**src/rtl/phase_sequencer.sv**
```systemverilog
// Run/stop/single-step sequencer producing the phase number and one-hot phase enables.
// Optional retired-instruction counter enabled by defining SEQ_INSTR_CNT_EN.
module phase_sequencer #(
    parameter int NUM_PHASES = 5,
    parameter int CNT_W      = 32
) (
    input  logic             clk,
    input  logic             rst,
    input  logic             exec_lvl,
    input  logic             step_lvl,
    input  logic             hlt_dec,
    output logic [2:0]       phase,
    output logic [7:0]       phase_en,
    output logic             active,
    output logic             halted,
    output logic             retire
`ifdef SEQ_INSTR_CNT_EN
    ,
    output logic [CNT_W-1:0] instr_count
`endif
);

    if (NUM_PHASES < 2 || NUM_PHASES > 8 || CNT_W < 1) begin : g_bad_param
        $error("phase_sequencer: NUM_PHASES must be 2..8 and CNT_W >= 1");
    end

    localparam logic [2:0] LAST_PH = 3'(NUM_PHASES - 1);

    typedef enum logic [1:0] {
        IDLE,
        RUN,
        STEP,
        HALTED
    } state_t;

    state_t     state, state_d;
    logic [2:0] phase_d;
    logic [7:0] phase_en_d;
    logic       exec_q, step_q;
    logic       exec_p, step_p;
    logic       hlt_seen, hlt_seen_d;
    logic       stop_pend, stop_pend_d;
    logic       boundary;
    logic       hlt_eff, stop_eff;

    assign exec_p   = exec_lvl & ~exec_q;
    assign step_p   = step_lvl & ~step_q;
    assign active   = (state == RUN) || (state == STEP);
    assign halted   = (state == HALTED);
    assign boundary = active && (phase == LAST_PH);
    assign retire   = boundary;

    // Flags raised in the boundary cycle itself still count, so a two-phase
    // instruction (HLT decodable only in its last phase) can halt.
    assign hlt_eff  = hlt_seen | (hlt_dec & (phase != '0));
    assign stop_eff = stop_pend | exec_p;

    always_comb begin
        state_d     = state;
        phase_d     = phase;
        hlt_seen_d  = hlt_seen;
        stop_pend_d = stop_pend;
        case (state)
            IDLE, HALTED: begin
                phase_d = '0;
                if (exec_p) begin
                    state_d = RUN;
                end else if (step_p) begin
                    state_d = STEP;
                end
            end
            RUN, STEP: begin
                if (hlt_dec && (phase != '0)) begin
                    hlt_seen_d = 1'b1;
                end
                if ((state == RUN) && exec_p) begin
                    stop_pend_d = 1'b1;
                end
                if (boundary) begin
                    phase_d     = '0;
                    hlt_seen_d  = 1'b0;
                    stop_pend_d = 1'b0;
                    if (hlt_eff) begin
                        state_d = HALTED;
                    end else if ((state == STEP) || stop_eff) begin
                        state_d = IDLE;
                    end else begin
                        state_d = RUN;
                    end
                end else begin
                    phase_d = phase + 3'd1;
                end
            end
            default: begin
                state_d = IDLE;
                phase_d = '0;
            end
        endcase
        phase_en_d = ((state_d == RUN) || (state_d == STEP)) ? (8'b1 << phase_d) : '0;
    end

    always_ff @(posedge clk) begin
        if (rst) begin
            state     <= IDLE;
            phase     <= '0;
            phase_en  <= '0;
            exec_q    <= 1'b1;
            step_q    <= 1'b1;
            hlt_seen  <= 1'b0;
            stop_pend <= 1'b0;
        end else begin
            state     <= state_d;
            phase     <= phase_d;
            phase_en  <= phase_en_d;
            exec_q    <= exec_lvl;
            step_q    <= step_lvl;
            hlt_seen  <= hlt_seen_d;
            stop_pend <= stop_pend_d;
        end
    end

`ifdef SEQ_INSTR_CNT_EN
    always_ff @(posedge clk) begin
        if (rst) begin
            instr_count <= '0;
        end else if (retire) begin
            instr_count <= instr_count + CNT_W'(1);
        end
    end
`endif

endmodule

```
**config.mk**
```make
export PLATFORM = ihp-sg13g2
export DESIGN_NAME = phase_sequencer
export DESIGN_NICKNAME = d
export VERILOG_FILES = /design/src/rtl/phase_sequencer.sv
export SDC_FILE = /design/constraint.sdc
export NUM_CORES = 1
export LEC_CHECK = 0
export BUFFER_PORTS_ARGS = -buffer_cell sg13g2_buf_1
export CORE_MARGIN = 20
export CORE_UTILIZATION = 30
export DETAILED_ROUTE_END_ITERATION = 8
export PLACE_DENSITY = 0.54
export SYNTH_ARGS = -nofsm -noshare
export SYNTH_HDL_FRONTEND = slang
export SYNTH_SLANG_ARGS = --single-unit
```
**constraint.sdc**
```tcl
create_clock -name clk -period 1.4 [get_ports clk]
set_input_delay 0.21 -clock clk [delete_from_list [all_inputs] [get_ports clk]]
set_output_delay 0.21 -clock clk [all_outputs]
set_load 0.01 [all_outputs]
```
==> results of run 1 <==
-- registers in the layout, indices dropped and copies added, names as in the netlist --
| name | cells |
|---|---|
| phase_en | 8 |
| phase | 3 |
| state | 2 |
| exec_q | 1 |
| hlt_seen | 1 |
| step_q | 1 |
| stop_pend | 1 |
-- worst max-delay path: cells and delay by family (launching register included) --
kind                   cells  cell delay (ns)
XOR/XNOR                   1             0.16
buffers and inverters      2             0.23
flip-flops                 1             0.28
-- worst max path at each step --
stage	startpoint	end	slack, ns	cells after the start
after detailed placement	hlt_dec	phase_en[0]	0.30	6
final	state[1]	active	0.33	3
after global placement	hlt_dec	phase_en[0]	0.33	6
after global routing	state[1]	active	0.23	3
after CTS	state[1]	active	0.31	3
after floorplan	phase[0]	phase_en[0]	0.38	5
-- area by class of cell --
cell class / instances / area share
Clock buffer: 5 / 0.0404
Tie cell: 18 / 0.0727
Sequential cell: 17 / 0.463
Inverter: 7 / 0.0242
Timing Repair Buffer: 21 / 0.0848
Clock inverter: 3 / 0.00908
Multi-Input combinational cell: 53 / 0.306
-- stage by stage --
| stage | total power, mW | setup slack [ns] | hold WS (ns) | cell area (µm²) |
|---|---|---|---|---|
| 3_5_place_dp | 0.760 | 0.299 | 0.359 | 1710 |
| 5_1_grt | 1.05 | 0.232 | 0.206 | 1800 |
| 4_1_cts | 1.02 | 0.306 | 0.208 | 1800 |
| 6_report | 1.00 | 0.326 | 0.213 | 1800 |
| 3_3_place_gp | 0.759 | 0.335 | 0.362 | 1710 |
| 2_1_floorplan | 0.740 | 0.380 | 0.263 | 1600 |
-- kinds of logic (layout without fill, tap and decap cells) --
group	Yosys count	after routing	synth area share
compound gates	12	12	0.0841
xor+xnor	2	2	0.0195
buf+inv	9	36	0.0610
flops	17	17	0.560
mux	1	1	0.0256
other cells	2	18	0.00976
simple gates	38	38	0.240
-- routing by layer --
| layer | wire, µm | up-vias | global-route usage |
|---|---|---|---|
| Metal1 | - | 350 | - |
| Metal2 | 1170 | 241 | 0.0711 |
| Metal3 | 1100 | 0 | 0.0503 |
| Metal4 | 0 | 0 | 0 |
| Metal5 | 0 | - | 0 |
-- power by group through the flow --
stage / clock network, mW / registers (mW) / logic, mW
6_report: 0.252 / 0.681 / 0.0696
5_1_grt: 0.285 / 0.682 / 0.0802
4_1_cts: 0.263 / 0.681 / 0.0708
3_5_place_dp: 0 / 0.689 / 0.0705
3_3_place_gp: 0 / 0.689 / 0.0699
2_1_floorplan: 0 / 0.690 / 0.0496
-- layout by cell type (no fill, tap or decap), drive strengths merged, types with 4 or more instances in the layout --
cell type / instances
a21oi: 4
buf: 26
dfrbpq: 17
inv: 10
nand2: 6
nand2b: 8
nor2: 8
or2: 4
tiehi: 17
==> results_dict.tcl, run 1 <==
set metrics [dict create \
    status "completed" \
    post-route-util 0.399 \
    cp.arrival_ns 0.86 \
    clk_path_buf_depth 2 \
    remaining_drc_errors 0 \
    finalSetupViolations 0 \
    gr-total-overflow 0 \
    p_leak_nw 172 \
    synth-warning-count 1 \
    area_growth_pct 20.9 \
    cts_root_buf "buf_4" \
    finalHoldViolCount 0 \
    grt_pass1_wl_um 3860 \
    reg2reg_depth 5 \
    synth_top_flop_cell "dfrbpq_1" \
    io_buffers 18 \
    htreeDepth 2 \
    worstSetupEndpointType "output pin" \
    antenna_found_initial 0 \
    switchingPower_mw 0.163 \
    die_x_um 110 \
    layout_min_cycle_time_ns 1.07 \
    die_y_um 110 \
    ctsResizeCount 0 \
    dr.pass1.iters 2 \
    vias_per_cell 4.77 \
    worstHoldEndpoint "exec_q" \
    wl_per_cell_um 18.3 \
    detail-route-antenna-nets 0 \
    holdPathStages 2 \
    period_share 0.767 \
    pwr_density_cell_nw_per_um2 558 \
    multi_input_area_um2 550 \
    tapCellCount 0 \
    ios 19 \
    p_seq_frac 0.679 \
    reg2reg_setup_slack_ns 0.35 \
    hp-start "exec_lvl" \
    clkLatencyLatePin_ns 0.19 \
    yosys-top-cells-count "17 x dfrbpq_1, 7 x nand2b_1, 7 x nor2_1, 6 x inv_1, 6 x nand2_1" \
    crit_fanout 8 \
    cpPeakStageDelay_ns 0.28 \
    clkTransAtPathRegs_ns 0.04 \
    initial_utilization 0.330 \
    place_hpwl_um 1770 \
    synth_area_leaders "dfrbpq_1 56%, nand2b_1 4.3%, nor2_1 3.4%, buf_8 3.2%, nand2_1 2.9%" \
    regArea_um2 833 \
    switching_share 0.162 \
    cts_sinks 17 \
    finalWeightedCongestion 0.474 \
    cp_slowest_cell "dfrbpq_1" \
    timing.rr.end "phase_en[4]" \
    relSlewSlack 0.930 \
    maxSlewViolCount 0 \
    netlist_area_um2 1490 \
    coreArea_um2 4500 \
    drtIter0Drc 28 \
    fmax_mhz 931 \
    avgSynthCellArea_um2 18.4 \
    fin_nets 128 \
    finClkSkew_ns 0.00720 \
    synth_top_area_frac 0.560 \
    yosysTopAreaCell "dfrbpq_1" \
    rr_startpoint "state[1]" \
    path_cells "xnor2_1 > inv_1 > buf_1" \
    grt_max_degree 9 \
    drt-total-wl_um 2270 \
    synth.distinct_cells 28 \
    max_cap_violations 0 \
    ys_seq_area_frac 0.560 \
    combPwrFrac 0.069 \
    hold_path.class "input port to flip-flop" \
    synth_most_common_cell "dfrbpq_1" \
    cts_tree "done" \
    ys_ff_latch 17 \
    fin_cells 124 \
    synthCells 81 \
    die_area_um2 12200 \
    crit_required_ns 1.19 \
    cts_setup_buffers 0 \
    rows 17 \
    fillers 299 \
    final_layout_size_suffix_gt1_frac 0.0806 \
    hold_buffers 0 \
    grt_pass1_vias 661 \
    grt_util_all_layers 0.0297 \
    p_int_mw 0.840 \
    dp_cells 116 \
    tightestPinTransition_ns 0.176 \
    rsz0062_at_grt "false" \
    dr_total_vias 591 \
    drv_fanout 0 \
    setup_tns_ns 0 \
    peakVddDrop_v 0.00333 \
    crit_type "flip-flop to output pin" \
    start_kind "flip-flop" \
    numCtsBuffers 5 \
    antenna_cells 0 \
    p_clk_frac 0.251 \
]
Power figures use the tool's default switching activity.
==> inputs of run 2 (changes only) <==
- clock period: 1.4 -> 1.07 ns (I/O delays scaled with it)
==> run 2 against run 1 <==
Effect of this change: critical path depth rose by 2; sequential cell count stayed put; die area unchanged; power grew 32%; clock skew is 0.0049 ns lower; register-to-register slack lost 0.30 ns; critical path type is now flip-flop to flip-flop; largest cell class unchanged; largest power group unchanged.
==> results_dict.tcl, run 2 (synthesized netlist as in run 1, its figures left out) <==
set metrics [dict create \
    rsz0062_at_grt "true" \
    p_total_mw 1.32 \
    timing.hold.ws_ns 0.162 \
    status "completed" \
    fin_ws_ns 0.0467 \
    die_y_um 110 \
    finClkSkew_ns 0.00229 \
    cts_root_buf "buf_4" \
    cts_sinks 17 \
    dr_total_vias 620 \
    area_growth_pct 25.1 \
    p_int_mw 1.11 \
    antenna_cells 0 \
    reg2reg_depth 5 \
    initial_utilization 0.330 \
    drtIter0Drc 51 \
    grt_pass1_vias 635 \
    worstSetupEndpointType "flip-flop" \
    max_cap_violations 0 \
    finalHoldViolCount 0 \
    htreeDepth 2 \
    p_clk_frac 0.247 \
    remaining_drc_errors 0 \
    crit_type "flip-flop to flip-flop" \
    timing.rr.end "phase_en[0]" \
    peakVddDrop_v 0.00256 \
    die_area_um2 12200 \
    clkTransAtPathRegs_ns 0.04 \
    wl_per_cell_um 18.7 \
    setup_tns_ns 0 \
    final_layout_size_suffix_gt1_frac 0.130 \
    grt_util_all_layers 0.0305 \
    p_seq_frac 0.676 \
    vias_per_cell 4.73 \
    tapCellCount 0 \
    rows 17 \
    finalSetupViolations 0 \
    dr_wl_metal4_um 20 \
    hold_path.class "input port to flip-flop" \
    clk_path_buf_depth 2 \
    reg2reg_setup_slack_ns 0.05 \
    placed_cell_area_um2 1740 \
    finalWeightedCongestion 0.475 \
    grt_pass1_wl_um 3970 \
    crit_required_ns 1.11 \
    fin_nets 135 \
    worstHoldEndpoint "exec_q" \
    dr.pass1.iters 4 \
    maxSlewViolCount 0 \
    cts_tree "done" \
    wl_metal3_um 1100 \
    period_share 0.956 \
    fin_area_um2 1860 \
    reg_top3 "phase_en: 8 flops, phase: 3 flops, state: 2 flops" \
    antenna_found_initial 0 \
    switchingPower_mw 0.214 \
    dp_slack_ns 0.00652 \
    drt-total-wl_um 2450 \
    combPwrFrac 0.077 \
    coreArea_um2 4500 \
    numCtsBuffers 5 \
    hp-start "exec_lvl" \
    drv_fanout 0 \
    relSlewSlack 0.941 \
    detail-route-antenna-nets 0 \
    pwr_density_cell_nw_per_um2 711 \
    clkLatencyLatePin_ns 0.18 \
    layout_min_cycle_time_ns 1.02 \
    start_kind "flip-flop" \
    tightestPinTransition_ns 0.147 \
    wl_metal2_um 1330 \
    holdPathStages 2 \
    p_leak_nw 170 \
    switching_share 0.162 \
    io_buffers 18 \
    cp.arrival_ns 1.06 \
    crit_fanout 3 \
    final_common_cell "buf_1" \
    hold_buffers 0 \
    largest_register_ffs 8 \
    grt_max_degree 9 \
    layout_common_cells "26 x buf_1, 17 x tiehi, 12 x dfrbpq_1, 9 x inv_1" \
    rr_startpoint "hlt_seen" \
    place_hpwl_um 1900 \
    fmax_mhz 977 \
    die_x_um 110 \
    largest-register "phase_en" \
    gr-total-overflow 0 \
    ios 19 \
]
## run 2: cell count changes in the layout (fill, tap and decap cells not counted)
cell	previous run	this run
dfrbpq_2	0	5
buf_1	21	26
buf_2	0	2
dfrbpq_1	17	12
## run 2: stage by stage
step / instances / util
floorplan: 97 / -
global placement: 120 / 0.386
finish: 131 / 0.413
CTS: 128 / 0.406
global route: 131 / 0.413
detailed placement: 120 / 0.386
## run 2: critical path, stage by stage, from the launching register on
cell,delay [ns]
dfrbpq_2,0.19
or2_1,0.12
nor4_2,0.12
mux4_1,0.22
nand3_1,0.10
a221oi_1,0.14
## run 2: layout make-up
type                            instances  area (µm²)
Timing Repair Buffer                   28         207
Tie cell                               18         131
Inverter                                7        43.5
Sequential cell                        17         842
Clock inverter                          3        16.3
Fill cell                             296        2640
Clock buffer                            5        72.6
Multi-Input combinational cell         53         550
## run 2: how the worst max path moves through the flow
stage | start | to | cells after the start
global placement | hlt_dec | phase_en[0] | 6
CTS | state[1] | phase_en[0] | 6
floorplan | phase[0] | phase_en[0] | 5
detailed placement | hlt_dec | phase_en[0] | 6
global route | hlt_seen | phase_en[0] | 5
finish | hlt_seen | phase_en[0] | 5
## run 2: power by group through the flow
stage / Combinational [mW] / Clock, mW / Sequential [mW]
2_1_floorplan: 0.0649 / 0 / 0.903
3_3_place_gp: 0.0975 / 0 / 0.902
3_5_place_dp: 0.0993 / 0 / 0.902
4_1_cts: 0.0998 / 0.341 / 0.892
5_1_grt: 0.116 / 0.369 / 0.896
6_report: 0.102 / 0.327 / 0.895
## run 2: repair_timing
action / in CTS / in global routing
endpoints found under the setup margin: 0 / 3
setup buffers: 0 / 3
resized for setup: 0 / 7
## run 2: metal layers
layer	global-route usage	vias up	share of wire
Metal1	-	364	-
Metal2	0.0750	252	0.54
Metal3	0.0500	4	0.45
Metal4	0	0	0.0082
Metal5	0	-	0
==> inputs of run 3 (changes only) <==
- CORE_AREA: not set -> 20 20 83 86
- CORE_MARGIN: 20 -> not set
- CORE_UTILIZATION: 30 -> not set
- DIE_AREA: not set -> 0 0 103 106
- GPL_ROUTABILITY_DRIVEN: not set -> 0
- PLACE_DENSITY: 0.54 -> 0.65
==> run 3 against run 2 <==
Effect of this change: design area is 2.7% lower; routed wire length down 3.2%; clock skew grew 0.0041 ns; power shrank 6.8%; non-clock buffer count decreased by 3; cell count shrank 2.3%; register-to-register slack about the same; sequential cell count unchanged; largest cell class unchanged.
==> results_dict.tcl, run 3 (synthesized netlist as in run 1, its figures left out) <==
set metrics [dict create \
    post-route-util 0.480 \
    wl_per_cell_um 18.5 \
    dr_total_vias 653 \
    numCtsBuffers 5 \
    fin_nets 132 \
    layout_min_cycle_time_ns 1.03 \
    dp_cells 119 \
    largest_register_ffs 8 \
    drv_fanout 0 \
    finalHoldViolCount 0 \
    io_buffers 18 \
    start_kind "flip-flop" \
    drt-total-wl_um 2370 \
    rows 16 \
    tapCellCount 0 \
    rsz0062_at_grt "true" \
    reg2reg_setup_slack_ns 0.04 \
    finClkSkew_ns 0.00640 \
    fmax_mhz 970 \
    period_share 0.964 \
    crit_family "compound AO/OA/AOI/OAI gates" \
    grt_pass1_wl_um 3900 \
    drtIter0Drc 43 \
    path_cells "nor2_2 > nand3_1 > mux4_1 > a21o_1 > a221oi_1" \
    initial_utilization 0.394 \
    final_common_cell "buf_1" \
    fin_area_um2 1810 \
    cts_root_buf "buf_2" \
    relSlewSlack 0.944 \
    dp_slack_ns 0.0175 \
    largest-register "phase_en" \
    setup_tns_ns 0 \
    die_y_um 106 \
    htreeDepth 2 \
    crit_required_ns 1.12 \
    antenna_cells 0 \
    finalSetupViolations 0 \
    final_layout_size_suffix_gt1_frac 0.125 \
    tightestPinTransition_ns 0.139 \
    area_growth_pct 21.7 \
    crit_buf_inv 0 \
    die_area_um2 10900 \
    cpPeakStageDelay_ns 0.23 \
    crit_type "flip-flop to flip-flop" \
    crit_fanout 3 \
    fin_cells 128 \
    remaining_drc_errors 0 \
    grt_util_all_layers 0.0342 \
    antenna_found_initial 0 \
    reg_top3 "phase_en: 8 flops, phase: 3 flops, state: 2 flops" \
    placed_cell_area_um2 1730 \
    detail-route-antenna-nets 0 \
    grt_pass1_vias 643 \
    clk_path_buf_depth 2 \
    layout_common_cells "25 x buf_1, 17 x tiehi, 11 x dfrbpq_1, 9 x inv_1" \
    max_cap_violations 0 \
    vias_per_cell 5.10 \
    hold_path.class "input port to flip-flop" \
    maxSlewViolCount 0 \
    cp.arrival_ns 1.08 \
    cts_sinks 17 \
    place_hpwl_um 1860 \
    gr-total-overflow 0 \
    grt_max_degree 9 \
    coreArea_um2 3770 \
    ios 19 \
    p_leak_nw 125 \
    cts_tree "done" \
    dr.pass1.iters 4 \
    clkTransAtPathRegs_ns 0.06 \
    die_x_um 103 \
    timing.hold.ws_ns 0.164 \
    pwr_density_cell_nw_per_um2 681 \
    worstSetupEndpointType "flip-flop" \
    cp_slowest_cell "mux4_1" \
    peakVddDrop_v 0.00270 \
    status "completed" \
    p_total_mw 1.23 \
    fin_ws_ns 0.0385 \
    clkLatencyLatePin_ns 0.19 \
]
-- run 3: cell count changes in the layout (fill, tap and decap cells not counted) --
cell,delta
dfrbpq_2,+1
buf_2,+3
dfrbpq_1,-1
buf_1,-1
buf_4,-5
-- run 3: layout make-up --
class                      count  area (µm²)
clock buffer                   5        45.4
clock inverter                 3        16.3
fill                         242        1960
inverter                       7        43.5
multi-input combinational     53         550
sequential                    17         844
tie                           18         131
timing repair buffer          25         181
-- run 3: what timing repair did --
action | in CTS | in global routing
gates resized for setup | 0 | 6
hold buffers | 0 | 0
setup buffers | 0 | 1
hold endpoints to repair | 0 | 0
endpoints found under the setup margin | 0 | 5
-- run 3: where the power goes --
part           switching, mW  internal (mW)
logic                 0.0550         0.0428
registers             0.0117          0.880
clock network          0.142          0.101
-- run 3: path summary, 6_finish.rpt --
kind | from | endpoint | depth (start not counted)
setup reg to reg | phase[0] | phase_en[0] | 5
setup / recovery | phase[0] | phase_en[0] | 5
hold / removal | step_lvl | step_q | 2
hold reg to reg | state[0] | stop_pend | 2
-- run 3: per-layer routing --
layer   track usage  wire, µm  up-vias
Metal1            -         -      359
Metal2       0.0887      1220      273
Metal3       0.0533      1060       21
Metal4            0        93        0
Metal5            0         0        -
